===== config.mk =====
export PLATFORM = ihp-sg13g2
export DESIGN_NAME = seq_divider
export DESIGN_NICKNAME = d
export VERILOG_FILES = /design/src/rtl/div_pkg.sv /design/src/rtl/div_step.sv /design/src/rtl/seq_divider.sv
export SDC_FILE = /design/constraint.sdc
export NUM_CORES = 1
export LEC_CHECK = 0
export ABC_AREA = 1
export BUFFER_PORTS_ARGS = -buffer_cell sg13g2_buf_2
export CORE_MARGIN = 25
export CORE_UTILIZATION = 45
export CTS_CLUSTER_DIAMETER = 100
export DETAILED_ROUTE_END_ITERATION = 10
export GPL_TIMING_DRIVEN = 0
export PLACE_DENSITY = 0.69
export SETUP_SLACK_MARGIN = 0.1
export SLEW_MARGIN = 0
export SYNTH_ARGS = -nofsm -noshare
export SYNTH_HDL_FRONTEND = slang
export SYNTH_SLANG_ARGS = --single-unit

===== constraint.sdc =====
create_clock -name clk -period 5.05 [get_ports clk]
set_input_delay 1.01 -clock clk [delete_from_list [all_inputs] [get_ports clk]]
set_output_delay 1.01 -clock clk [all_outputs]
set_load 0.01 [all_outputs]

===== src/rtl/div_pkg.sv =====
// Shared types and constants for the sequential restoring divider.
// The ZERO state is only reachable in builds with DIV_ZERO_DETECT_EN defined.
package div_pkg;

    typedef enum logic [1:0] {
        S_IDLE = 2'd0,
        S_RUN  = 2'd1,
        S_DONE = 2'd2,
        S_ZERO = 2'd3
    } div_state_e;

    localparam int DIV_WIDTH = 32;

    // The iteration counter must be able to hold WIDTH itself.
    function automatic int div_cnt_width(input int width);
        return $clog2(width) + 1;
    endfunction

    localparam int DIV_CNT_W = div_cnt_width(DIV_WIDTH);

endpackage : div_pkg


===== src/rtl/div_step.sv =====
// One restoring-division iteration: shift the remainder/quotient register left,
// trial-subtract the divisor from the upper part, and shift in the quotient bit.
module div_step #(
    parameter int WIDTH = div_pkg::DIV_WIDTH
) (
    input  logic [2*WIDTH-1:0] rem_i,
    input  logic [WIDTH-1:0]   dsr_i,
    output logic [2*WIDTH-1:0] rem_o
);

    logic [WIDTH:0]   upper;
    logic             fits;
    logic [WIDTH-1:0] diff;

    // The upper half after the shift is WIDTH+1 bits wide: the bit shifted out of
    // the top must join the compare, or large dividends/divisors divide wrongly.
    assign upper = rem_i[2*WIDTH-1:WIDTH-1];
    assign fits  = (upper >= {1'b0, dsr_i});
    // When the divisor fits, the true difference is below 2^WIDTH, so a
    // WIDTH-bit modular subtraction is exact.
    assign diff  = upper[WIDTH-1:0] - dsr_i;

    assign rem_o = fits ? {diff, rem_i[WIDTH-2:0], 1'b1}
                        : {rem_i[2*WIDTH-2:0], 1'b0};

endmodule : div_step


===== src/rtl/seq_divider.sv =====
// Multi-cycle unsigned restoring divider with a start/ready handshake.
// Define DIV_ZERO_DETECT_EN to short-cut division by zero through the ZERO state.
module seq_divider
    import div_pkg::*;
#(
    parameter int WIDTH = DIV_WIDTH
) (
    input  logic             clk,
    input  logic             Reset,
    input  logic             Start,
    input  logic [WIDTH-1:0] Dividend,
    input  logic [WIDTH-1:0] Divisor,
    output logic             Busy,
    output logic             Ready,
    output logic [WIDTH-1:0] Quotient,
    output logic [WIDTH-1:0] Remainder,
    output logic             DivZero
);

    localparam int CW = div_cnt_width(WIDTH);

    div_state_e       state_q, state_d;
    logic [2*WIDTH-1:0] rem_q, rem_d;
    logic [WIDTH-1:0] dsr_q, dsr_d;
    logic [CW-1:0]    cnt_q, cnt_d;
    logic [2*WIDTH-1:0] rem_step;

    div_step #(.WIDTH(WIDTH)) u_step (
        .rem_i (rem_q),
        .dsr_i (dsr_q),
        .rem_o (rem_step)
    );

`ifdef DIV_ZERO_DETECT_EN
    logic divzero_q, divzero_d;
`endif

    always_comb begin
        // NOTE: every combinational output gets a default first so no path leaves it unassigned (no latches).
        state_d = state_q;
        rem_d   = rem_q;
        dsr_d   = dsr_q;
        cnt_d   = cnt_q;
`ifdef DIV_ZERO_DETECT_EN
        divzero_d = divzero_q;
`endif
        case (state_q)
            S_IDLE: begin
                if (Start) begin
                    rem_d   = {{WIDTH{1'b0}}, Dividend};
                    dsr_d   = Divisor;
                    cnt_d   = '0;
                    state_d = S_RUN;
`ifdef DIV_ZERO_DETECT_EN
                    divzero_d = 1'b0;
                    if (Divisor == '0) state_d = S_ZERO;
`endif
                end
            end
            S_RUN: begin
                rem_d = rem_step;
                cnt_d = cnt_q + CW'(1);
                if (cnt_q == CW'(WIDTH - 1)) state_d = S_DONE;
            end
`ifdef DIV_ZERO_DETECT_EN
            S_ZERO: begin
                // The captured dividend still sits in the lower half.
                rem_d     = {rem_q[WIDTH-1:0], {WIDTH{1'b1}}};
                divzero_d = 1'b1;
                state_d   = S_DONE;
            end
`endif
            S_DONE:  state_d = S_IDLE;
            default: state_d = S_IDLE;
        endcase
    end

    always_ff @(posedge clk) begin
        // NOTE: sequential state uses non-blocking assignments so all registers update together.
        if (!Reset) begin
            state_q <= S_IDLE;
            rem_q   <= '0;
            dsr_q   <= '0;
            cnt_q   <= '0;
        end else begin
            state_q <= state_d;
            rem_q   <= rem_d;
            dsr_q   <= dsr_d;
            cnt_q   <= cnt_d;
        end
    end

`ifdef DIV_ZERO_DETECT_EN
    always_ff @(posedge clk) begin
        if (!Reset) divzero_q <= 1'b0;
        else        divzero_q <= divzero_d;
    end
    assign DivZero = divzero_q;
    assign Busy    = (state_q == S_RUN) || (state_q == S_ZERO);
`else
    assign DivZero = 1'b0;
    assign Busy    = (state_q == S_RUN);
`endif

    assign Ready     = (state_q == S_DONE);
    assign Quotient  = rem_q[WIDTH-1:0];
    assign Remainder = rem_q[2*WIDTH-1:WIDTH];

endmodule : seq_divider


* Word level (Yosys, flattened, before mapping)
Cells that the tools add are included.
** Storage, ports and cells
- Register bits :: 104
- Word-level logic and storage cells :: 25
- Input bits :: 67
** Cells by class
- $lt $le $gt $ge :: 1
- Equality and inequality tests :: 5
- $add $sub $neg :: 2
- Reduce and logical (&&, ||, !) cells :: 5
- Muxes and demuxes :: 8
** Operators by type and width (number)
- $mux W64 :: 2
- $pmux W64 S2 :: 1
- $ge A33 B32 Y1 :: 1
- $sub A32 B32 Y32 :: 1
- $pmux W6 S2 :: 1
- $add A6 B1 Y6 const B :: 1
- $eq A6 B5 Y1 const B :: 1
- $mux W6 :: 1
- $reduce_and A2 Y1 :: 3
- $mux W2 :: 2
- $pmux W2 S2 :: 1
- $eq A2 B1 Y1 const B :: 1
- $eq A2 B2 Y1 const B :: 1
- $logic_not A2 Y1 :: 1
- $ne A2 B1 Y1 const B :: 1
- $ne A2 B2 Y1 const B :: 1
- $reduce_bool A2 Y1 :: 1

* Depth between registers and ports, before layout
Gate-level depths: netlist of run 1.
- Depth after elaboration :: 3
- Gate-level depth with buffers :: 38
- Mapped depth without buffers :: 37

* Modules after synthesis
A second synthesis of run 1 with hierarchy kept.
** Second synthesis, totals
- Cell total of the unflattened synthesis :: 902
- Area total of the unflattened synthesis :: 12795.6 µm²
** Modules (own cells, without submodules)
- seq_divider :: seq. area each 5094.8 µm², area an instance 9185.1 µm², times used 1, cells each 510
- div_step :: seq. area each 0.0 µm², area an instance 3610.5 µm², times used 1, cells each 392

* Worst setup path before layout of run 1
Ideal clock, no wire load.
- Path type :: register to register
- From :: register rem_q[31]
- To :: register rem_q[62]
- Stages on the path, launching flop included :: 38
- Buffers on the path :: 1
- Required time :: 4.926 ns
- Library setup time :: 0.124 ns
- Slack :: 2.607 ns
- Clock period less this slack :: 2.443 ns
- Arrival :: 2.319 ns
- Path through :: dfrbpq_1 > nor2_2 > o21ai_1 > nand2_2 > nand2_2 > nand2_2 > nand2_2 > nand3_1 > nand2_1 > nand3_1 > nand2_2 > nand2_2 > nand2_2 > nand2_2 > nand2_2 > nand3_1 > nand2_2 > nand3_1 > [... 2 more ...] > nand2_2 > nand2_2 > nand2_2 > nand2_2 > nand2_2 > nand2_2 > nand2_2 > nand2_2 > nand2_2 > nand2_2 > nand2_2 > nand2_2 > nand2_2 > nand2_2 > inv_4 > buf_8 > nand3_1 > a21oi_1
** On the way
- Cells in the longest elaborated chain, start to end :: 3
** RTL lines
- start, declared :: RTL line seq_divider.sv:23 : logic [2*WIDTH-1:0] rem_q, rem_d;
- start signal, assigned :: RTL line seq_divider.sv:87 : rem_q <= rem_d;
- $sub A32 B32 Y32 / $ge A33 B32 Y1 (equally long branches) :: RTL line div_step.sv:21, div_step.sv:18
- $mux W64 (*) :: RTL line div_step.sv:23 : assign rem_o = fits ? {diff, rem_i[WIDTH-2:0], 1'b1}
- $pmux W64 S2 (*) :: RTL line seq_divider.sv:47 : case (state_q)
Mark *: on every way between the ends. The rest lies on a longest branch, timed or not.
A chain may end at the register's enable or synchronous reset.

* Worst setup path in the final report of run 1
- From :: register rem_q[31]
- To :: register rem_q[61]
The elaborated chain is that of the path after synthesis.

==> results.ini, run 1 <==
[routing]
routed_wl_mm = 28.18
wire_per_inst_um = 25.14
ant_nets = 0
metal2_length_mm = 14.49
wl_metal3_mm = 12.47
drt_first_iter_violations = 292
remaining_drc_errors = 0
wl_metal4_mm = 1.216
vias = 6063
drt-vias-per-instance = 5.409
dr.pass1.iters = 4

[floorplan]
row_count = 41
fp.dieArea_um2 = 43500
initial_core_util_pct = 46.23
die_h_um = 208.6
n_tap_cell = 0
core_area_um2 = 24470
ios = 134
fp.dieW_um = 208.6

[timing]
fin_setup_tns_ns = 0
worstMarginPinSlew_ns = 0.3063
setup_violations = 0
fin_crit_ns = 3.068
fin_worst_skew_ns = 0.01380
rsz0062_at_grt = no
fanout_violations = 1
hold_viol_final = 0
max_freq_ghz = 0.3259
fin_crit_sh_pct = 60.76
slew_headroom_pct = 87.79
slew_viol_final = 0

[clocking]
h-tree-depth = 4
clk_pin_slew_ns = 0.03
insertion_delay_ns = 0.31
hold_buffers = 0
numCtsBuffers = 17
cts_setup_buffers = 0
clock-sinks = 104
root_buffer = buf_8
tritoncts = built
cts_resized = 0
clk_path_buf_depth = 2

[power_and_ir_drop]
pwr_density_cell_nw_per_um2 = 172.6
ir_worst_vdd_uv = 2671
p_leak_nw = 701.1

[final_layout]
area_growth_pct = 26.88
diodes = 0
final_nets = 1182
drive_gt1_share_pct = 18.38
finalNonFillerCells = 1121

[logic_synthesis]
syn_inst = 819
yosysWarnings = 1
ys_seq_elements = 104
syn_area_um2 = 11310
ys_types = 28
syn_area_per_cell_um2 = 13.82
synthFlopType = dfrbpq_1
yosysSeqAreaShare_pct = 45.03

[worst_setup_path]
worstPathRequired_ns = 5.22
cp.depth = 38
slowest_delay_ns = 0.26
reg2reg_to = rem_q[61]
worstSetupEndpoint = rem_q[61]
crit_type = flop to flop
reg2regPathDepth = 38
slowest_stage = buf_1
cp_max_fo = 8
crit_path_frequent_cell = nand2_2
critical_path.top_delay_family = simple AND/OR/NAND/NOR gates
crit_start = rem_q[31]
crit_arrival_ns = 3.24
cp-end-kind = flop
timing.rr.start = rem_q[31]
r2r_slack_ns = 1.98
critPathBufInv = 3
startpoint_type = flop

[placement]
dpl.hpwl_mm = 22.98
port-buffer-count = 131
gp_congestion = 0.5399
dp.cells = 1096

[job]
maxCapViolations = 0

[global_routing]
grt-ovfl-total = 0
grt_pass1_vias = 6184
track_usage_pct = 8.815
antenna_found_initial = 0
grt_max_degree = 17
grt_first_pass_wirelength_mm = 42.54

[run_status]
violations = max-fanout violations
status = complete, but fails checks

[worst_hold_path]
hp-class = flop to flop

[worst reg2reg max path, delay by kind of cell, from the launching register on]
family / cells / stage delay (ns)
compound gates: 3 / 0.37
buf+inv: 3 / 0.39
flops: 1 / 0.24
simple gates: 32 / 1.95
[placed cells by master, fill, tap and decap left out, drive strengths merged, types with 3 or more instances in the layout]
cell	n
a21o	3
a21oi	186
buf	237
dfrbpq	104
inv	87
nand2	107
nand2b	22
nand3	23
nor2	81
nor2b	46
nor3	4
o21ai	86
tiehi	104
xnor2	17
xor2	8
[metal layers]
metal,GRT usage (%),vias up,part of all wire (%)
Metal5,0,-,0
Metal2,21.92,2658,51
Metal1,-,3264,-
Metal3,14.17,141,44
Metal4,0,0,4.3
[through the flow]
stage | worst slack (ns) | power [mW] | cell area, µm² | hold slack, ns | utilization (%)
finish | 1.982 | 2.477 | 14360 | 0.2992 | 58.66
global route | 1.621 | 2.584 | 14360 | 0.3206 | 58.66
CTS | 1.926 | 2.491 | 14360 | 0.3008 | 58.66
detailed placement | 1.963 | 1.759 | 13560 | 0.2920 | 55.42
global placement | 2.268 | 1.736 | 13250 | 0.2876 | 54.14
floorplan | 2.607 | 1.597 | 12060 | 0.2749 | -
[flip-flops by register name, summed over array words and instances (netlist names)]
register	flops
state_q	2
rem_q	64
cnt_q	6
dsr_q	32
[power by group]
| part | internal [mW] | switching (mW) |
|---|---|---|
| Sequential | 1.20 | 0.0378 |
| Combinational | 0.207 | 0.301 |
| Clock | 0.479 | 0.247 |
[logic make-up (layout without fill, tap and decap cells)]
| group | Yosys count | count (layout) | synth area share (%) |
|---|---|---|---|
| AOI/OAI and AO/OA | 276 | 276 | 22.75 |
| xor gates and xnor gates | 25 | 25 | 3.207 |
| other | 2 | 105 | 0.1283 |
| DFF | 104 | 104 | 45.03 |
| and+or+nand+nor | 287 | 287 | 21.30 |
| buffers and inverters | 125 | 324 | 7.585 |
[cells in the mapped netlist, drive strengths merged (3+ instances only)]
cell type	count	area (µm²)
xor2	8	116.1
nand3	23	208.7
buf	46	413.7
nor2b	46	417.3
o21ai	86	780.2
xnor2	17	246.8
a21o	3	38.10
nor3	4	36.29
dfrbpq	104	5095
nand2	107	903.6
inv	79	444.5
a21oi	186	1742
nor2	81	598.8
nand2b	22	199.6
[area by class of cell]
class	count	area (µm²)
inverter	79	444.5
fill	1403	10120
buffer	46	413.7
tie	105	762.0
timing repair buffer	174	1501
sequential	104	5095
clock buffer	17	749.3
clock inverter	8	43.55
multi-input combinational	588	5347
[worst min path at each step]
stage / end / depth (start not counted) / from
after CTS: dsr_q[8] / 2 / dsr_q[8]
after detailed placement: dsr_q[8] / 2 / dsr_q[8]
after global routing: dsr_q[8] / 2 / dsr_q[8]
final: dsr_q[7] / 2 / dsr_q[7]
after floorplan: cnt_q[1] / 2 / cnt_q[1]
after global placement: dsr_q[8] / 2 / dsr_q[8]
Note: power is estimated with default switching activity, not from simulation.
==> run 2, diff against run 1 <==
Settings changed: ABC_AREA 1 to 0, PLACE_DENSITY 0.69 to 0.67.
Clock period 5.05 ns to 3.1 ns, I/O delays scaled along.
==> run 2 against run 1 <==
  * Critical endpoint is now rem_q[57]
  * Non-clock buffer count increased by 52
  * Highest routed layer is now Metal5
  * The run still ends with max-fanout violations unresolved
  * Critical path depth decreased by 20
  * Core utilization decreased by 1.5 points
  * Synthesized cell count increased by 18%
==> results.ini, run 2 <==
[global_routing]
grt_util_metal3_pct = 14.31
grt_use_metal4_pct = 0.08193
grt_first_pass_wirelength_mm = 48.08
top_usage_layer = Metal2
track_usage_pct = 8.703
use_metal2_pct = 21.13
antenna_found_initial = 0
grt-ovfl-total = 0
grt_pass1_vias = 7136
grt_max_degree = 17

[worst_setup_path]
crit_arrival_ns = 2.86
slowest_delay_ns = 0.27
reg2reg_to = rem_q[57]
reg2regPathDepth = 18
crit_type = flop to flop
timing.rr.start = rem_q[31]
cp-end-kind = flop
cp_max_fo = 8
slowest_stage = o21ai_1
startpoint_type = flop
critPathBufInv = 7
r2r_slack_ns = 0.43
crit_path_frequent_cell = buf_8
path_cells = nor2b_2 -> a21oi_2 -> a221oi_1 -> buf_2 -> or2_2 -> buf_8 -> a221oi_1 -> o21ai_1 -> nand3_1 -> o21ai_1 -> buf_8 -> buf_1 -> and2_2 -> buf_8 -> buf_16 -> buf_1 -> or4_1 -> nand3_1
worstPathRequired_ns = 3.28
critical_path.top_delay_family = buffers and inverters

[power_and_ir_drop]
pwr_density_cell_nw_per_um2 = 382.3
power_mw = 6.161
p_leak_nw = 824.6
ir_worst_vdd_uv = 5282

[routing]
vias = 7149
routed_wl_mm = 31.34
wire_per_inst_um = 24.62
wl_metal3_mm = 14.30
metal2_length_mm = 16.31
dr.pass1.iters = 5
drt_first_iter_violations = 365
wl_metal4_um = 721
ant_nets = 0
drt-vias-per-instance = 5.616
remaining_drc_errors = 0

[worst_hold_path]
whs_path_depth = 1
worstHoldStart = cnt_q[5]
hold-path-endpoint = state_q[1]
hp-class = flop to flop

[clocking]
root_buffer = buf_8
cts_setup_buffers = 0
clk_pin_slew_ns = 0.03
clock-sinks = 104
insertion_delay_ns = 0.31
tritoncts = built
numCtsBuffers = 17
clk_path_buf_depth = 2
hold_buffers = 0
h-tree-depth = 4
cts_resized = 0

[timing]
slew_headroom_pct = 88.06
fanout_violations = 1
fin_setup_tns_ns = 0
max_freq_ghz = 0.3739
fin_ws_ns = 0.4253
fin_crit_sh_pct = 86.28
slew_viol_final = 0
fin_crit_ns = 2.675
hold_viol_final = 0
rsz0062_at_grt = no
setup_violations = 0
whs_ns = 0.2959
fin_worst_skew_ns = 0.003518
worstMarginPinSlew_ns = 0.2995

[job]
maxCapViolations = 0

[final_layout]
seq_area_um2 = 5095
multi_input_area_um2 = 6844
final_nets = 1334
drive_gt1_share_pct = 14.53
most-common-layout-cells = 149 x nand2_1, 147 x a21oi_1, 141 x buf_2
n_fill_cell = 1662
largest_reg_flops = 64
area_growth_pct = 23.67
top_register = rem_q
reg_top3 = rem_q x64, dsr_q x32, cnt_q x6
final_common_cell = nand2_1
diodes = 0

[logic_synthesis]
synth_top_cell_area_share_pct = 39.10
ys_seq_elements = 104
syn_inst = 965
syn_area_per_cell_um2 = 13.50
syn_area_um2 = 13030
ys_top_cells_by_count = 149 x nand2_1, 147 x a21oi_1, 104 x dfrbpq_1, 71 x buf_1, 71 x nor2_1
synthFlopType = dfrbpq_1
synth_top_area_cell = dfrbpq_1
synthTopCellsByArea = dfrbpq_1 39%, a21oi_1 10%, nand2_1 8.3%
yosysSeqAreaShare_pct = 39.10
yosysMostFrequentCell = nand2_1
ys_types = 40
yosysWarnings = 1

[floorplan]
die_h_um = 220.2
fp.dieW_um = 220.2
row_count = 44
fp.dieArea_um2 = 48470
initial_core_util_pct = 46.24
n_tap_cell = 0
ios = 134
core_area_um2 = 28180

[placement]
port-buffer-count = 131
dpl.hpwl_mm = 25.55
gp_congestion = 0.5550
place_ws_ns = 0.4020

[run_status]
violations = max-fanout violations
status = complete, but fails checks

[run 2: worst max path at each step]
stage | from | end | cells past startpoint
after CTS | dsr_q[3] | rem_q[57] | 18
after global routing | dsr_q[3] | rem_q[57] | 18
after global placement | rem_q[33] | rem_q[52] | 16
after floorplan | rem_q[35] | rem_q[57] | 16
after detailed placement | rem_q[31] | rem_q[57] | 18
final | rem_q[31] | rem_q[57] | 18
[run 2: cell families after synthesis]
kind of cell / after synthesis / synth area share, %
other: 2 / 0.1114
multiplexers: 4 / 0.5570
AND/OR/NAND/NOR: 426 / 28.28
XOR/XNOR: 39 / 4.344
buffers and inverters: 132 / 8.271
AO/OA/AOI/OAI: 258 / 19.34
flip-flops: 104 / 39.10
[run 2: where the power goes]
group	internal, mW	switching (mW)	total [mW]
Clock	0.781	0.408	1.19
Combinational	1.28	1.50	2.78
Sequential	2.07	0.118	2.19
[run 2: cell type report]
type                    count  share of cell area, %
plain buffers              92                  5.337
inverters                  40                  1.351
clock buffers              17                  4.650
tie cells                 105                  4.729
clock inverters             8                 0.2702
repair buffers            180                  9.581
flip-flops and latches    104                  31.61
multi-input cells         727                  42.47
[run 2: per-stage QoR]
stage | cell area, µm² | std cells | util [%]
2_1_floorplan | 13780 | 1068 | -
5_1_grt | 16120 | 1273 | 57.19
6_report | 16120 | 1273 | 57.19
4_1_cts | 16120 | 1273 | 57.19
3_3_place_gp | 14970 | 1199 | 53.11
3_5_place_dp | 15320 | 1248 | 54.37
[run 2: layer usage]
layer | vias to the layer above | part of all wire, %
Metal1 | 3831 | -
Metal2 | 3166 | 52
Metal3 | 150 | 46
Metal4 | 2 | 2.3
Metal5 | - | 0.026
==> run 3, diff against run 2 <==
Settings changed: REMOVE_ABC_BUFFERS set to 1, SKIP_LAST_GASP set to 1, TNS_END_PERCENT set to 5.
==> run 3 against run 2 <==
  * Critical path type unchanged
  * Clock power about the same
  * Fmax down 2.4%
  * Highest routed layer is now Metal4
  * Worst hold slack better by 0.0079 ns
  * The flow still finishes with violations (max-fanout violations)
==> results.ini, run 3 (synthesis gave the netlist of run 2 again) <==
[run_status]
status = complete, but fails checks
violations = max-fanout violations

[global_routing]
grt_util_metal3_pct = 14.33
grt_first_pass_wirelength_mm = 46.45
top_usage_layer = Metal2
antenna_found_initial = 0
grt_max_degree = 17
use_metal2_pct = 19.48
grt-ovfl-total = 0
grt_use_metal4_pct = 0.1548
grt_pass1_vias = 7037
track_usage_pct = 8.363

[clocking]
insertion_delay_ns = 0.31
numCtsBuffers = 17
tritoncts = built
clock-sinks = 104
h-tree-depth = 4
clk_path_buf_depth = 2
clk_pin_slew_ns = 0.03
root_buffer = buf_8

[timing]
hold_viol_final = 0
rsz0062_at_grt = no
setup_violations = 0
worstMarginPinSlew_ns = 0.3259
fin_ws_ns = 0.3608
fin_crit_sh_pct = 88.36
max_freq_ghz = 0.3651
slew_headroom_pct = 87.00
fin_setup_tns_ns = 0
fin_crit_ns = 2.739
fanout_violations = 1
slew_viol_final = 0
fin_worst_skew_ns = 0.01440

[routing]
vias = 6858
remaining_drc_errors = 0
dr.pass1.iters = 4
ant_nets = 0
wire_per_inst_um = 24.84
routed_wl_mm = 30.13
drt_first_iter_violations = 339
drt-vias-per-instance = 5.654

[power_and_ir_drop]
power_mw = 5.791
pwr_density_cell_nw_per_um2 = 373.6
ir_worst_vdd_uv = 9739
p_sw_mw = 1.940
comb_power_share_pct = 40.7
pwr-share-clk_pct = 20.7
power_report.internal_total_mw = 3.851
p_leak_nw = 854.4
swShare_pct = 33.50
seq_power_share_pct = 38.6

[final_layout]
final_core_util_pct = 55.01
top_register = rem_q
area_growth_pct = 18.96
diodes = 0
largest_reg_flops = 64
final_common_cell = nand2_1
most-common-layout-cells = 149 x nand2_1, 147 x a21oi_1, 135 x buf_2
drive_gt1_share_pct = 13.93
n_fill_cell = 1678
final_nets = 1274
reg_top3 = rem_q x64, dsr_q x32, cnt_q x6

[worst_setup_path]
r2r_slack_ns = 0.36
worstPathRequired_ns = 3.27
cp_max_fo = 8
crit_arrival_ns = 2.91
cp-end-kind = flop
crit_start = rem_q[51]
reg2regPathDepth = 15
startpoint_type = flop
timing.rr.start = rem_q[51]
crit_type = flop to flop
reg2reg_to = rem_q[49]

[floorplan]
die_h_um = 220.2
core_area_um2 = 28180
ios = 134
row_count = 44
n_tap_cell = 0
fp.dieArea_um2 = 48470
initial_core_util_pct = 46.24
fp.dieW_um = 220.2

[placement]
dpl.hpwl_mm = 23.76
place_ws_ns = -0.06248
gp_congestion = 0.5355
port-buffer-count = 132

[worst_hold_path]
whs_path_depth = 2
worstHoldStart = rem_q[0]
hold-path-endpoint = rem_q[0]
hp-class = flop to flop

[job]
maxCapViolations = 0

[run 3: cell types whose count changed in the layout (fill, tap and decap cells not counted)]
cell | previous run | this run
buf_1 | 120 | 76
buf_8 | 8 | 1
buf_2 | 141 | 135
buf_4 | 3 | 1
buf_16 | 17 | 16
[run 3: per-layer routing]
| metal | up-vias | part of all wire [%] | wire length [µm] |
|---|---|---|---|
| Metal2 | 3021 | 50 | 14960 |
| Metal1 | 3701 | - | - |
| Metal3 | 136 | 47 | 14230 |
| Metal4 | 0 | 3.1 | 937 |
| Metal5 | - | 0 | 0 |
[run 3: timing repair]
item                       CTS  global route
setup endpoints to repair    5             5
setup buffers                2             1
resized for setup            1             4
gates cloned                 0             0
pin swaps                    2             3
hold endpoints to repair     0             0
hold buffers                 0             0
[run 3: layout make-up]
class                      count  area (µm²)  area share, %
inverter                      40       217.7          1.404
tie                          105       762.0          4.916
sequential                   104        5095          32.87
timing repair buffer         212        1791          11.55
clock inverter                 8       43.55         0.2809
clock buffer                  17       749.3          4.834
multi-input combinational    727        6844          44.15
[run 3: how the worst max path moves through the flow]
| stage | end | slack, ns | cells after the start |
|---|---|---|---|
| after global routing | rem_q[49] | 0.12 | 15 |
| final | rem_q[49] | 0.36 | 15 |
| after CTS | rem_q[49] | 0.17 | 15 |
| after detailed placement | rem_q[49] | -0.06 | 15 |
| after floorplan | rem_q[62] | 0.33 | 4 |
| after global placement | dsr_q[10] | -1.19 | 5 |
[run 3: power by group through the flow]
stage / combinational, mW / sequential, mW / clock, mW
6_report: 2.36 / 2.24 / 1.20
5_1_grt: 2.62 / 2.26 / 1.28
4_1_cts: 2.32 / 2.24 / 1.22
3_5_place_dp: 2.30 / 2.25 / 0
3_3_place_gp: 2.31 / 2.30 / 0
2_1_floorplan: 1.62 / 2.25 / 0
[run 3: per-stage QoR]
step           area [µm²]  hold slack (ns)  instances
4_1_cts             15480           0.3050       1212
2_1_floorplan       12920           0.2593        976
3_5_place_dp        14670           0.2925       1185
5_1_grt             15500           0.3208       1213
3_3_place_gp        14120           0.2863       1108
6_report            15500           0.3038       1213
[run 3: worst max-delay path, stage by stage, from the launching register on]
cell and delay [ns]:
dfrbpq_1 0.23, nand2b_1 0.16, a21oi_2 0.15, nand3_1 0.13, nand4_1 0.07, nand3_1 0.23
a22oi_1 0.28, nand3_1 0.20, o21ai_1 0.16, buf_4 0.20, buf_2 0.15, and2_2 0.12
buf_1 0.15, buf_2 0.17, or4_1 0.11, nand4_1 0.09
